<file path="src/rtl/approx_mul_pipe.sv">
// Three-stage unsigned multiplier built from four half-width sub-products.
// Approximate mode clears the low TRUNC bits of the low-by-low partial product.
module approx_mul_pipe #(
   parameter int WIDTH = 8,
   parameter int TRUNC = 4
) (
   input  logic               clk,
   input  logic               rst_n,
   input  logic               in_valid,
   output logic               in_ready,
   input  logic [WIDTH-1:0]   a,
   input  logic [WIDTH-1:0]   b,
   input  logic               mode,
   output logic               out_valid,
   input  logic               out_ready,
   output logic [2*WIDTH-1:0] prod,
   output logic               out_mode,
   output logic               busy
);

   localparam int H  = WIDTH / 2;
   localparam int PW = 2 * WIDTH;
   localparam logic [WIDTH-1:0] LL_MASK = {WIDTH{1'b1}} << TRUNC;

   logic             adv;
   logic [2:0]       valid_reg;
   logic [2:0]       valid_next;

   logic [WIDTH-1:0] s1_a_reg;
   logic [WIDTH-1:0] s1_b_reg;
   logic             s1_mode_reg;

   logic [H-1:0]     half_a [2];
   logic [H-1:0]     half_b [2];
   logic [WIDTH-1:0] sub    [4];
   logic [WIDTH-1:0] ll_next;

   logic [WIDTH-1:0] s2_hh_reg;
   logic [WIDTH-1:0] s2_hl_reg;
   logic [WIDTH-1:0] s2_lh_reg;
   logic [WIDTH-1:0] s2_ll_reg;
   logic             s2_mode_reg;

   logic [WIDTH:0]   mid_sum;
   logic [PW-1:0]    prod_next;

   // A single advance enable keeps every stage in lockstep; a stalled output freezes all.
   assign adv        = !valid_reg[2] || out_ready;
   assign in_ready   = adv;
   assign out_valid  = valid_reg[2];
   assign busy       = |valid_reg;
   assign valid_next = {valid_reg[1:0], in_valid};

   always_ff @(posedge clk or negedge rst_n) begin
      if (!rst_n) begin
         valid_reg <= '0;
      end else if (adv) begin
         valid_reg <= valid_next;
      end
   end

   always_ff @(posedge clk or negedge rst_n) begin
      if (!rst_n) begin
         s1_a_reg    <= '0;
         s1_b_reg    <= '0;
         s1_mode_reg <= 1'b0;
      end else if (adv) begin
         s1_a_reg    <= a;
         s1_b_reg    <= b;
         s1_mode_reg <= mode;
      end
   end

   assign half_a[0] = s1_a_reg[H-1:0];
   assign half_a[1] = s1_a_reg[WIDTH-1:H];
   assign half_b[0] = s1_b_reg[H-1:0];
   assign half_b[1] = s1_b_reg[WIDTH-1:H];

   // sub[0]=ll, sub[1]=lh, sub[2]=hl, sub[3]=hh (index bit1 picks a half, bit0 picks b half)
   generate
      for (genvar gi = 0; gi < 4; gi++) begin : g_sub
         assign sub[gi] = WIDTH'(half_a[gi / 2]) * WIDTH'(half_b[gi % 2]);
      end
   endgenerate

   assign ll_next = s1_mode_reg ? (sub[0] & LL_MASK) : sub[0];

   always_ff @(posedge clk or negedge rst_n) begin
      if (!rst_n) begin
         s2_hh_reg   <= '0;
         s2_hl_reg   <= '0;
         s2_lh_reg   <= '0;
         s2_ll_reg   <= '0;
         s2_mode_reg <= 1'b0;
      end else if (adv) begin
         s2_hh_reg   <= sub[3];
         s2_hl_reg   <= sub[2];
         s2_lh_reg   <= sub[1];
         s2_ll_reg   <= ll_next;
         s2_mode_reg <= s1_mode_reg;
      end
   end

   // Cross terms are summed one bit wider so their carry reaches the final adder.
   assign mid_sum   = {1'b0, s2_hl_reg} + {1'b0, s2_lh_reg};
   assign prod_next = (PW'(s2_hh_reg) << WIDTH) + (PW'(mid_sum) << H) + PW'(s2_ll_reg);

   always_ff @(posedge clk or negedge rst_n) begin
      if (!rst_n) begin
         prod     <= '0;
         out_mode <= 1'b0;
      end else if (adv) begin
         prod     <= prod_next;
         out_mode <= s2_mode_reg;
      end
   end

endmodule

</file>
<file path="config.mk">
export PLATFORM = ihp-sg13g2
export DESIGN_NAME = approx_mul_pipe
export DESIGN_NICKNAME = d
export VERILOG_FILES = /design/src/rtl/approx_mul_pipe.sv
export SDC_FILE = /design/constraint.sdc
export NUM_CORES = 1
export LEC_CHECK = 0
export ABC_AREA = 1
export BUFFER_PORTS_ARGS = -buffer_cell sg13g2_buf_2
export CORE_UTILIZATION = 40
export CTS_CLUSTER_DIAMETER = 50
export DETAILED_ROUTE_END_ITERATION = 8
export GPL_TIMING_DRIVEN = 1
export PLACE_DENSITY = 0.56
export SLEW_MARGIN = 30
export SYNTH_ARGS = -nofsm -noshare
export SYNTH_HDL_FRONTEND = slang
export SYNTH_SLANG_ARGS = --single-unit
</file>
<file path="constraint.sdc">
create_clock -name clk -period 2.15 [get_ports clk]
set_clock_uncertainty 0.1 [all_clocks]
set_input_delay 0.43 -clock clk [delete_from_list [all_inputs] [get_ports clk]]
set_output_delay 0.43 -clock clk [all_outputs]
set_load 0.01 [all_outputs]
</file>
======== Word-level counts from Yosys, hierarchy flattened ========
Cells that the tools add are included.
storage, ports and cells
  flip-flop bits (word level) ............. 70
  input bits .............................. 21
  logic and storage cells ................. 22
cells by class
  $add $sub $neg .......................... 3
  multipliers ............................. 4
  muxes and demuxes ....................... 1
  reductions and logical operators ........ 3
operators with widths
  kind                       number
  multiplier 4 x 4 -> 8 bit  4
  adder 16 x 13 -> 16 bit    1
  adder 16 x 8 -> 16 bit     1
  adder 8 x 8 -> 9 bit       1
  2-to-1 mux 4 bit           1
  OR reduction 3 bit         1
  zero test 1 bit            1
  logical OR 1 bit           1

======== Longest topological paths before layout ========
Gate-level depths: netlist of run 1.
  depth in word-level cells ............... 3
  depth in mapped cells ................... 22
  depth with buffers taken out ............ 22

======== Least setup slack after synthesis of run 1 ========
OpenSTA, ideal clock, no wires.
  path type ............................... reg2reg
  start point ............................. reg s1_b_reg[7]
  end point ............................... reg s2_lh_reg[6]
  library setup time ...................... 0.124 ns
  arrival ................................. 1.468 ns
  data required time ...................... 1.926 ns
  setup slack ............................. 0.458 ns
  cell stages (with the launch flop) ...... 15
  clock period less this slack ............ 1.692 ns
  cells stage by stage .................... dfrbpq_1 buf_16 nand2_2 xnor2_1 xnor2_1 xnor2_1 xnor2_1 xnor2_1 a21oi_2 nand2b_1 nand2_1 a21o_2 nor2_1 nand3b_1 o21ai_1
between the ends
  longest elaborated chain between the ends .. 1
RTL lines
  item                       line  text
  start: declaration         30    logic [WIDTH-1:0] s1_b_reg;
  start signal: assignment   65    s1_b_reg <= '0;
  start signal: assignment   69    s1_b_reg <= b;
  multiplier 4 x 4 -> 8 bit  82    assign sub[gi] = WIDTH'(half_a[gi / 2]) * WIDTH'(half_b[gi % 2]);
  end signal: assignment     98    s2_lh_reg <= sub[1];
  end: declaration           40    logic [WIDTH-1:0] s2_lh_reg;
Every way passes these cells.
A chain may end at the register's enable or synchronous reset.

======== Final worst setup path of run 1 ========
  start point ............................. reg s1_a_reg[0]
  end point ............................... reg s2_ll_reg[6]
between the ends
  longest elaborated chain between the ends .. 1
RTL lines
  item                       line  text
  start: declaration         29    logic [WIDTH-1:0] s1_a_reg;
  start signal: assignment   64    s1_a_reg <= '0;
  start signal: assignment   68    s1_a_reg <= a;
  multiplier 4 x 4 -> 8 bit  82
  end signal: assignment     99    s2_ll_reg <= ll_next;
  end: declaration           41    logic [WIDTH-1:0] s2_ll_reg;
Every way passes these cells.

==> results of run 1 <==
-- worst max path at each step --
stage / startpoint / endpoint / slack [ps]
after global placement: s2_lh_reg[0]$_DFFE_PN0P_ / prod[15]$_DFFE_PN0P_ / 330
after floorplan: s1_b_reg[7]$_DFFE_PN0P_ / s2_lh_reg[6]$_DFFE_PN0P_ / 460
final: s1_a_reg[0]$_DFFE_PN0P_ / s2_ll_reg[6]$_DFFE_PN0P_ / 220
after global routing: s2_lh_reg[0]$_DFFE_PN0P_ / prod[15]$_DFFE_PN0P_ / 10
after detailed placement: s2_lh_reg[0]$_DFFE_PN0P_ / prod[15]$_DFFE_PN0P_ / 290
after CTS: s1_a_reg[0]$_DFFE_PN0P_ / s2_ll_reg[6]$_DFFE_PN0P_ / 250
-- stage by stage --
step | utilization | setup WS, ps | hold slack (ps) | area (sq um) | total power [mW]
5_1_grt | 0.469 | 9.99 | 136 | 9960 | 7.82
3_3_place_gp | 0.431 | 335 | 177 | 9160 | 5.66
4_1_cts | 0.469 | 247 | 184 | 9960 | 7.36
3_5_place_dp | 0.431 | 286 | 182 | 9160 | 5.72
6_report | 0.469 | 224 | 190 | 9960 | 7.28
2_1_floorplan | - | 458 | 167 | 8830 | 5.14
-- logic make-up after synthesis --
logic type	count (synthesis)
flops	70
simple gates	265
buf+inv	95
compound gates	95
mux	12
xor+xnor	87
-- per-layer routing --
metal	up-vias	GRT usage	routed length, microns
Metal1	2186	-	-
Metal2	1755	0.150	7790
Metal3	45	0.107	6840
Metal4	0	0	233
Metal5	-	0	0
-- critical path, stage by stage (launching register included) --
cell and delay (ps):
sg13g2_dfrbpq_1 270, sg13g2_nand2_1 130, sg13g2_xnor2_1 150, sg13g2_xnor2_1 170, sg13g2_xnor2_1 150, sg13g2_xnor2_1 150, sg13g2_xnor2_1 100, sg13g2_and2_1 100
sg13g2_o21ai_1 110, sg13g2_nand2_1 100, sg13g2_nand2_2 50, sg13g2_nand2_2 60, sg13g2_xnor2_1 100, sg13g2_a21oi_1 70
-- where the power goes --
group | switching (mW) | internal [mW] | total (mW)
Sequential | 0.229 | 2.47 | 2.70
Combinational | 1.63 | 1.34 | 2.98
Clock | 0.479 | 1.13 | 1.61
Total | 2.34 | 4.94 | 7.28
-- cell usage in the layout (no fill, tap or decap) --
| cell | n |
|---|---|
| sg13g2_nand2_1 | 87 |
| sg13g2_inv_1 | 77 |
| sg13g2_dfrbpq_1 | 70 |
| sg13g2_xnor2_1 | 60 |
| sg13g2_nor2_1 | 50 |
| sg13g2_a21oi_1 | 43 |
| sg13g2_buf_1 | 43 |
| sg13g2_buf_2 | 41 |
| sg13g2_nand2_2 | 38 |
| sg13g2_o21ai_1 | 33 |
| sg13g2_nand3_1 | 28 |
| sg13g2_xor2_1 | 27 |
| sg13g2_nand2b_1 | 20 |
| sg13g2_buf_16 | 16 |
| sg13g2_nor2b_1 | 12 |
| sg13g2_mux2_1 | 12 |
| sg13g2_nand3b_1 | 9 |
| sg13g2_nor3_1 | 8 |
| sg13g2_a22oi_1 | 8 |
| sg13g2_and2_1 | 7 |
| sg13g2_a21o_1 | 6 |
| sg13g2_a21oi_2 | 4 |
| sg13g2_nor2_2 | 2 |
| sg13g2_nand2b_2 | 2 |
| sg13g2_or3_1 | 1 |
| sg13g2_a21o_2 | 1 |
| sg13g2_nand4_1 | 1 |
| sg13g2_buf_8 | 1 |
-- area by class of cell --
class,count,area [sq um]
inverter,67,365
clock buffer,17,749
fill,1329,11300
sequential,70,3430
clock inverter,10,54.4
timing repair buffer,84,684
multi-input combinational,459,4680
==> reports/qor.txt, run 1 <==
slew at the pin with the worst max-slew slack - 232 ps
most used flip-flop cell after synthesis - sg13g2_dfrbpq_1
clock transition time at the flip-flop clock pins of the worst setup and hold paths - 30 ps
Post-Synthesis Net Count - 645
type of the tightest min-delay check - flop to flop
xor-xnor portion of the synthesized cell area - 0.143
area leader, netlist - sg13g2_dfrbpq_1
Final Cycle Share - 0.896
CTS tree - built
# setup viols final - 0
count of hold buffers inserted by post-cts repair - 0
total congestion overflow - 0
shortest period the worst path allows - 1930 ps
sink count of the clock tree - 70
dominant cells by area after synthesis - sg13g2_dfrbpq_1 (39%), sg13g2_xnor2_1 (9.9%), sg13g2_nand2_1 (7.2%)
launching point of the worst reg2reg path - s1_a_reg[0]$_DFFE_PN0P_
number of rows in the core area - 38
Yosys cell types - 29
total global-route track usage - 0.0632
largest fanout on the critical path - 8
Worst Min Path Start - prod[1]$_DFFE_PN0P_
static power due to leakage - 755 nW
post-DR wirelength/cell - 21.0 microns
flip-flop count of the largest register, all copies and words added - 16
netlist area before placement - 8830 sq um
Area Growth Syn to Fin - 12.9%
total die area - 33700 sq um
most frequent cell after synthesis - sg13g2_nand2_1
Setup Buffers After CTS - 0
data arrival time of the critical path - 2010 ps
Root Buffer Master - sg13g2_buf_8
number of instances resized during post-cts repair - 0
type of the worst setup path - flop to flop
Die W - 184 microns
outcome - complete, but fails checks
maximum number of pins on one net before global-route repair - 17
TritonRoute pass-1 iters - 4
Compound-Gate Fraction of Synth Area - 0.105
first-pass GRT wire length - 24700 microns
failing checks - max-fanout violations
via count of the first global-routing pass - 4288
total core area - 21200 sq um
sequential element share of the synthesized area - 0.388
routed via count divided by cell count - 5.64
DPL Wire Length - 11700 microns
remaining routing DRC violations - 0
maximum number of buffers from clock root to sink - 2
maximum operating frequency - 519 MHz
endpoint of the worst register-to-register path - s2_ll_reg[6]$_DFFE_PN0P_
list of most frequent post-synthesis cells - sg13g2_nand2_1 (87), sg13g2_dfrbpq_1 (70), sg13g2_inv_1 (67)
clock latency on the worst-skew pair - 310 ps
placed cell count - 680
share of cells above drive strength 1 - 0.149
wire length after detailed routing - 14900 microns
ant diodes - 0
Pwr per Cell Area - 731 nW/um^2
total number of yosys warnings - 1
flip-flop and latch count after synthesis - 70
tightest slew margin relative to the limit - 0.908
number of failing hold endpoints at the final stage - 0
final instance count without filler cells - 707
height of the chip - 184 microns
initial standard-cell utilization of the core - 0.416
post-synthesis cell count - 624
peak supply drop - 14.9 mV
critical path launch point type - flop
global placer's final weighted congestion - 0.476
Largest Register - prod
multiplexer fraction of the synthesized cell area - 0.0247
depth of the worst register-to-register path - 13
Mapped Avg Cell Area - 14.1 sq um
vias post-DR - 3986
area share of the leading cell type in the synthesized netlist - 0.388
crit path capture type - flop
remaining antenna violation count after routing - 0
simple-gate portion of the synthesized area - 0.258
Detailed Route Iter0 Violations - 138
pins over their fanout limit - 1
slack of the worst reg-to-reg path - 220 ps
worst hold path endpoint - prod[1]$_DFFE_PN0P_
setup TNS - 0 ps
combinational family with the most area after synthesis - simple AND/OR/NAND/NOR gates
max-slew violation count - 0
number of port buffers - 40
number of cells on the worst hold path - 2
final layout net count - 720
Tapcell Cnt - 0
RSZ-0062 raised after global routing - false
critical path required time - 2230 ps
number of H-tree levels - 4
number of buffers created by CTS - 17
maximum capacitance violations - 0
antenna violations before repair - 0
number of ports placed on the die boundary - 41
No activity file was read; power rests on OpenSTA's default activity.
==> run 2: changes to the inputs <==
==> constraint.sdc (replaced) <==
create_clock -name clk -period 1.8 [get_ports clk]
set_clock_uncertainty 0.1 [all_clocks]
set_input_delay 0.36 -clock clk [delete_from_list [all_inputs] [get_ports clk]]
set_output_delay 0.36 -clock clk [all_outputs]
set_load 0.01 [all_outputs]
==> reports/qor.txt, run 2 (synthesis gave the netlist of run 1 again) <==
Final Cycle Share - 1.01
Root Buffer Master - sg13g2_buf_8
Worst Setup Slack post-DPL - -29.9 ps
total die area - 33700 sq um
height of the chip - 184 microns
cell chain of the critical path - nand2_2 -> o21ai_1 -> nand2_2 -> nand2_2 -> nand2_2 -> nand2_2 -> nand2_2 -> nand2_2 -> nand2_2 -> nand2_2 -> nand2_2 -> nand3b_1 -> nand3_1 -> nand2_2 -> nand2_2 -> nand2_2 -> nand3_1 -> nand2_1 -> nand3_1 -> nand2_1
number of port buffers - 40
data arrival time of the critical path - 1890 ps
shortest period the worst path allows - 1810 ps
sink count of the clock tree - 70
total non-filler cell area in the finished layout - 10400 sq um
number of buffers created by CTS - 17
tightest slew margin relative to the limit - 0.904
final instance count without filler cells - 757
RSZ-0062 raised after global routing - true
global placer's final weighted congestion - 0.477
Detailed Route Iter0 Violations - 169
longest individual stage delay on the worst path - 190 ps
total global-route track usage - 0.0640
CTS tree - built
number of ports placed on the die boundary - 41
Final Worst Setup Slack - -10.2 ps
static power due to leakage - 740 nW
setup TNS - -10.2 ps
type of the tightest min-delay check - input port to flop
type of the worst setup path - flop to flop
largest fanout on the critical path - 4
Die W - 184 microns
clock latency on the worst-skew pair - 300 ps
DPL Wire Length - 12000 microns
pins over their fanout limit - 1
critical path required time - 1870 ps
Area Growth Syn to Fin - 17.8%
number of H-tree levels - 4
ant diodes - 0
maximum number of buffers from clock root to sink - 2
Largest Register - prod
antenna violations before repair - 0
slowest cell on the critical path - sg13g2_dfrbpq_2
max-slew violation count - 0
placed cell count - 707
share of cells above drive strength 1 - 0.169
number of failing hold endpoints at the final stage - 0
flip-flop count of the largest register, all copies and words added - 16
clock transition time at the flip-flop clock pins of the worst setup and hold paths - 30 ps
peak supply drop - 8.05 mV
outcome - complete, but fails checks
first-pass GRT wire length - 25100 microns
total of fill cells in the finished design - 1264
kind of cell with the highest combined delay on the critical path - simple AND/OR/NAND/NOR gates
leading cell type in the layout, fill and taps excluded - sg13g2_buf_1
initial standard-cell utilization of the core - 0.416
remaining antenna violation count after routing - 0
# setup viols final - 1
total congestion overflow - 0
number of rows in the core area - 38
maximum capacitance violations - 0
TritonRoute pass-1 iters - 4
via count of the first global-routing pass - 4341
final layout net count - 770
remaining routing DRC violations - 0
Post-Place Cell Area - 9380 sq um
vias post-DR - 4137
maximum number of pins on one net before global-route repair - 17
post-DR wirelength/cell - 20.1 microns
failing checks - max-fanout violations, negative setup slack
slew at the pin with the worst max-slew slack - 240 ps
critical path launch point type - flop
routed via count divided by cell count - 5.46
wire length after detailed routing - 15200 microns
Pwr per Cell Area - 859 nW/um^2
crit path capture type - flop
most used cells in the layout excluding fill and tap cells - sg13g2_buf_1 (88), sg13g2_nand2_1 (82), sg13g2_inv_1 (77)
total core area - 21200 sq um
most numerous cell on the critical path - sg13g2_nand2_2
maximum operating frequency - 552 MHz
Tapcell Cnt - 0
Critical path buffers and inverters - 0
run 2: changes by cell type in the layout (fill, tap and decap cells not counted), moves of 4 or more:
cell and change:
sg13g2_buf_1 +45, sg13g2_buf_2 +4, sg13g2_dfrbpq_1 -11, sg13g2_dfrbpq_2 +11
sg13g2_nand2_1 -5, sg13g2_nand2_2 +5
run 2: per-stage QoR:
| stage | utilization | hold WS, ps | total power [mW] |
|---|---|---|---|
| global route | 0.490 | 120 | 9.58 |
| detailed placement | 0.442 | 184 | 6.93 |
| floorplan | - | 167 | 6.14 |
| global placement | 0.442 | 177 | 6.86 |
| CTS | 0.480 | 112 | 8.89 |
| finish | 0.490 | 139 | 8.94 |
run 2: power breakdown:
group | switching [mW] | internal [mW] | total [mW]
clock network | 0.560 | 1.34 | 1.90
logic | 2.04 | 1.76 | 3.80
registers | 0.262 | 2.97 | 3.23
total | 2.86 | 6.07 | 8.94
run 2: worst paths after layout:
kind / from / to / slack (ps) / cells past startpoint
max reg2reg: s2_lh_reg[0]$_DFFE_PN0P_ / prod[15]$_DFFE_PN0P_ / -10 / 20
min in group asynchronous: rst_n / prod[0]$_DFFE_PN0P_ / 190 / 1
min: b[0] / s1_b_reg[0]$_DFFE_PN0P_ / 140 / 3
max: s2_lh_reg[0]$_DFFE_PN0P_ / prod[15]$_DFFE_PN0P_ / -10 / 20
min reg2reg: out_mode$_DFFE_PN0P_ / out_mode$_DFFE_PN0P_ / 190 / 2
max in group asynchronous: rst_n / s2_hl_reg[7]$_DFFE_PN0P_ / 970 / 3
run 2: worst min-delay path: stages:
cell and delay, ps:
sg13g2_buf_2 50, sg13g2_nor2_1 30, sg13g2_a21oi_1 30
run 2: routing by layer:
metal | track usage | wire (microns) | up-vias | share of wire
Metal2 | 0.151 | 7830 | 1781 | 0.52
Metal4 | 0 | 329 | 0 | 0.022
Metal1 | - | - | 2301 | -
Metal5 | 0 | 0 | - | 0
Metal3 | 0.109 | 7020 | 55 | 0.46
run 2: timing repair:
| item | in CTS | in global routing |
|---|---|---|
| setup buffers | 0 | 24 |
| endpoints found under the hold margin | 0 | 0 |
| pin swaps | 3 | 34 |
| gates resized for setup | 4 | 16 |
| hold buffers | 0 | 0 |
| setup endpoints to repair | 2 | 16 |
run 2: layout make-up:
| class | instances | area, sq um | share of cell area |
|---|---|---|---|
| clock buffer | 17 | 749 | 0.0721 |
| clock inverter | 10 | 54.4 | 0.00523 |
| inverter | 67 | 365 | 0.0351 |
| multi-input combinational | 459 | 4710 | 0.453 |
| sequential | 70 | 3450 | 0.332 |
| timing repair buffer | 134 | 1070 | 0.103 |
==> run 3: changes to the inputs <==
==> constraint.sdc (replaced) <==
create_clock -name clk -period 2.04 [get_ports clk]
set_clock_uncertainty 0.1 [all_clocks]
set_input_delay 0.408 -clock clk [delete_from_list [all_inputs] [get_ports clk]]
set_output_delay 0.408 -clock clk [all_outputs]
set_load 0.01 [all_outputs]
==> reports/qor.txt, run 3 (synthesis gave the netlist of run 1 again) <==
slack of the worst reg-to-reg path - 190 ps
critical path launch point type - flop
via count of the first global-routing pass - 4252
cell chain of the critical path - buf_1 -> nand2_1 -> xnor2_1 -> xnor2_1 -> xnor2_1 -> xnor2_1 -> a21oi_2 -> nand2b_1 -> nand2_1 -> a21o_1 -> nand2_1 -> nand3b_1 -> o21ai_1
share of cells above drive strength 1 - 0.158
final layout net count - 729
type of the tightest min-delay check - flop to flop
most used cells in the layout excluding fill and tap cells - sg13g2_nand2_1 (87), sg13g2_inv_1 (77), sg13g2_dfrbpq_1 (68)
Root Buffer Master - sg13g2_buf_8
longest individual stage delay on the worst path - 250 ps
most numerous cell on the critical path - sg13g2_xnor2_1
tightest slew margin relative to the limit - 0.906
Combinational Power Share - 0.413
CTS tree - built
remaining antenna violation count after routing - 0
largest fanout on the critical path - 6
number of ports placed on the die boundary - 41
Tapcell Cnt - 0
Die W - 184 microns
ant diodes - 0
number of failing hold endpoints at the final stage - 0
total core area - 21200 sq um
slowest cell on the critical path - sg13g2_dfrbpq_1
Post-Place Cell Area - 9280 sq um
total global-route track usage - 0.0631
crit path capture type - flop
setup TNS - 0 ps
slew at the pin with the worst max-slew slack - 236 ps
maximum operating frequency - 541 MHz
Largest Register - prod
# setup viols final - 0
launching point of the worst reg2reg path - s1_b_reg[1]$_DFFE_PN0P_
worst hold path endpoint - prod[0]$_DFFE_PN0P_
static power due to leakage - 749 nW
type of the worst setup path - flop to flop
sw frac - 0.321
first-pass GRT wire length - 24700 microns
pins over their fanout limit - 1
maximum number of pins on one net before global-route repair - 17
max-slew violation count - 0
data arrival time of the critical path - 1910 ps
smallest hold slack - 185 ps
Final Cycle Share - 0.907
shortest period the worst path allows - 1850 ps
Flop pwr share - 0.369
DPL Wire Length - 12100 microns
wire length after detailed routing - 15100 microns
global placer's final weighted congestion - 0.478
number of cells on the worst hold path - 2
count of hold buffers inserted by post-cts repair - 0
antenna violations before repair - 0
Cell Int Power - 5.24 mW
initial standard-cell utilization of the core - 0.416
remaining routing DRC violations - 0
Pwr per Cell Area - 766 nW/um^2
TritonRoute pass-1 iters - 4
number of buffers created by CTS - 17
depth of the worst register-to-register path - 13
clock latency on the worst-skew pair - 300 ps
maximum capacitance violations - 0
clock transition time at the flip-flop clock pins of the worst setup and hold paths - 30 ps
failing checks - max-fanout violations
sw power - 2.48 mW
total congestion overflow - 0
Worst Min Path Start - prod[0]$_DFFE_PN0P_
number of port buffers - 40
number of rows in the core area - 38
total of fill cells in the finished design - 1313
Area Growth Syn to Fin - 14.3%
endpoint of the worst register-to-register path - s2_hl_reg[6]$_DFFE_PN0P_
height of the chip - 184 microns
outcome - complete, but fails checks
vias post-DR - 4004
total die area - 33700 sq um
leading cell type in the layout, fill and taps excluded - sg13g2_nand2_1
Detailed Route Iter0 Violations - 109
sink count of the clock tree - 70
maximum number of buffers from clock root to sink - 2
number of H-tree levels - 4
total non-filler cell area in the finished layout - 10100 sq um
routed via count divided by cell count - 5.59
peak supply drop - 9.55 mV
flip-flop count of the largest register, all copies and words added - 16
Clock power frac - 0.219
Design Power - 7.73 mW
critical path required time - 2100 ps
post-DR wirelength/cell - 21.1 microns
## run 3: cell types whose count changed in the layout (fill, tap and decap cells not counted), sizes merged
cell and change:
buf -41
## run 3: worst max-delay path: cells and delay by family, from the launching register on
family	cells	cell delay (ps)
compound gates	3	280
xor+xnor	4	550
buf+inv	1	140
flops	1	250
simple gates	5	390
## run 3: timing repair
item	4_1_cts	5_1_grt
endpoints found under the setup margin	0	2
resized for setup	0	2
setup buffers	0	1
## run 3: worst max path at each step
stage                             start                       end  slack (ps)  depth (start not counted)
6_report        s1_b_reg[1]$_DFFE_PN0P_  s2_hl_reg[6]$_DFFE_PN0P_         190                         13
5_1_grt        s2_hl_reg[0]$_DFFE_PN0P_      prod[15]$_DFFE_PN0P_          -6                         18
4_1_cts        s2_lh_reg[0]$_DFFE_PN0P_      prod[15]$_DFFE_PN0P_         160                         20
3_5_place_dp   s2_lh_reg[0]$_DFFE_PN0P_      prod[15]$_DFFE_PN0P_         180                         19
3_3_place_gp   s2_lh_reg[0]$_DFFE_PN0P_      prod[15]$_DFFE_PN0P_         220                         19
2_1_floorplan   s1_b_reg[7]$_DFFE_PN0P_  s2_lh_reg[6]$_DFFE_PN0P_         350                         14
## run 3: stage by stage
stage          setup WS, ps   util  cells
2_1_floorplan           348      -    624
3_3_place_gp            221  0.437    688
3_5_place_dp            175  0.437    688
6_report                190  0.475    716
4_1_cts                 160  0.475    715
5_1_grt               -5.57  0.475    716
## run 3: metal layers
| metal | vias to the layer above | wire, microns | GRT usage |
|---|---|---|---|
| Metal5 | - | 0 | 0 |
| Metal4 | 0 | 157 | 0 |
| Metal3 | 33 | 6950 | 0.108 |
| Metal2 | 1762 | 8030 | 0.148 |
| Metal1 | 2209 | - | - |
## run 3: power groups by stage
| stage | registers, mW | clock network, mW | logic, mW |
|---|---|---|---|
| after detailed placement | 2.87 | 0 | 3.20 |
| after global routing | 2.90 | 1.78 | 3.58 |
| after global placement | 2.85 | 0 | 3.15 |
| after floorplan | 2.80 | 0 | 2.62 |
| after CTS | 2.85 | 1.73 | 3.22 |
| final | 2.85 | 1.69 | 3.19 |
## run 3: cell type report
class | count | area, sq um | share of cell area
inverter | 67 | 365 | 0.0361
clock inverter | 10 | 54.4 | 0.00539
timing repair buffer | 93 | 809 | 0.0802
sequential | 70 | 3430 | 0.340
clock buffer | 17 | 749 | 0.0742
multi-input combinational | 459 | 4680 | 0.464
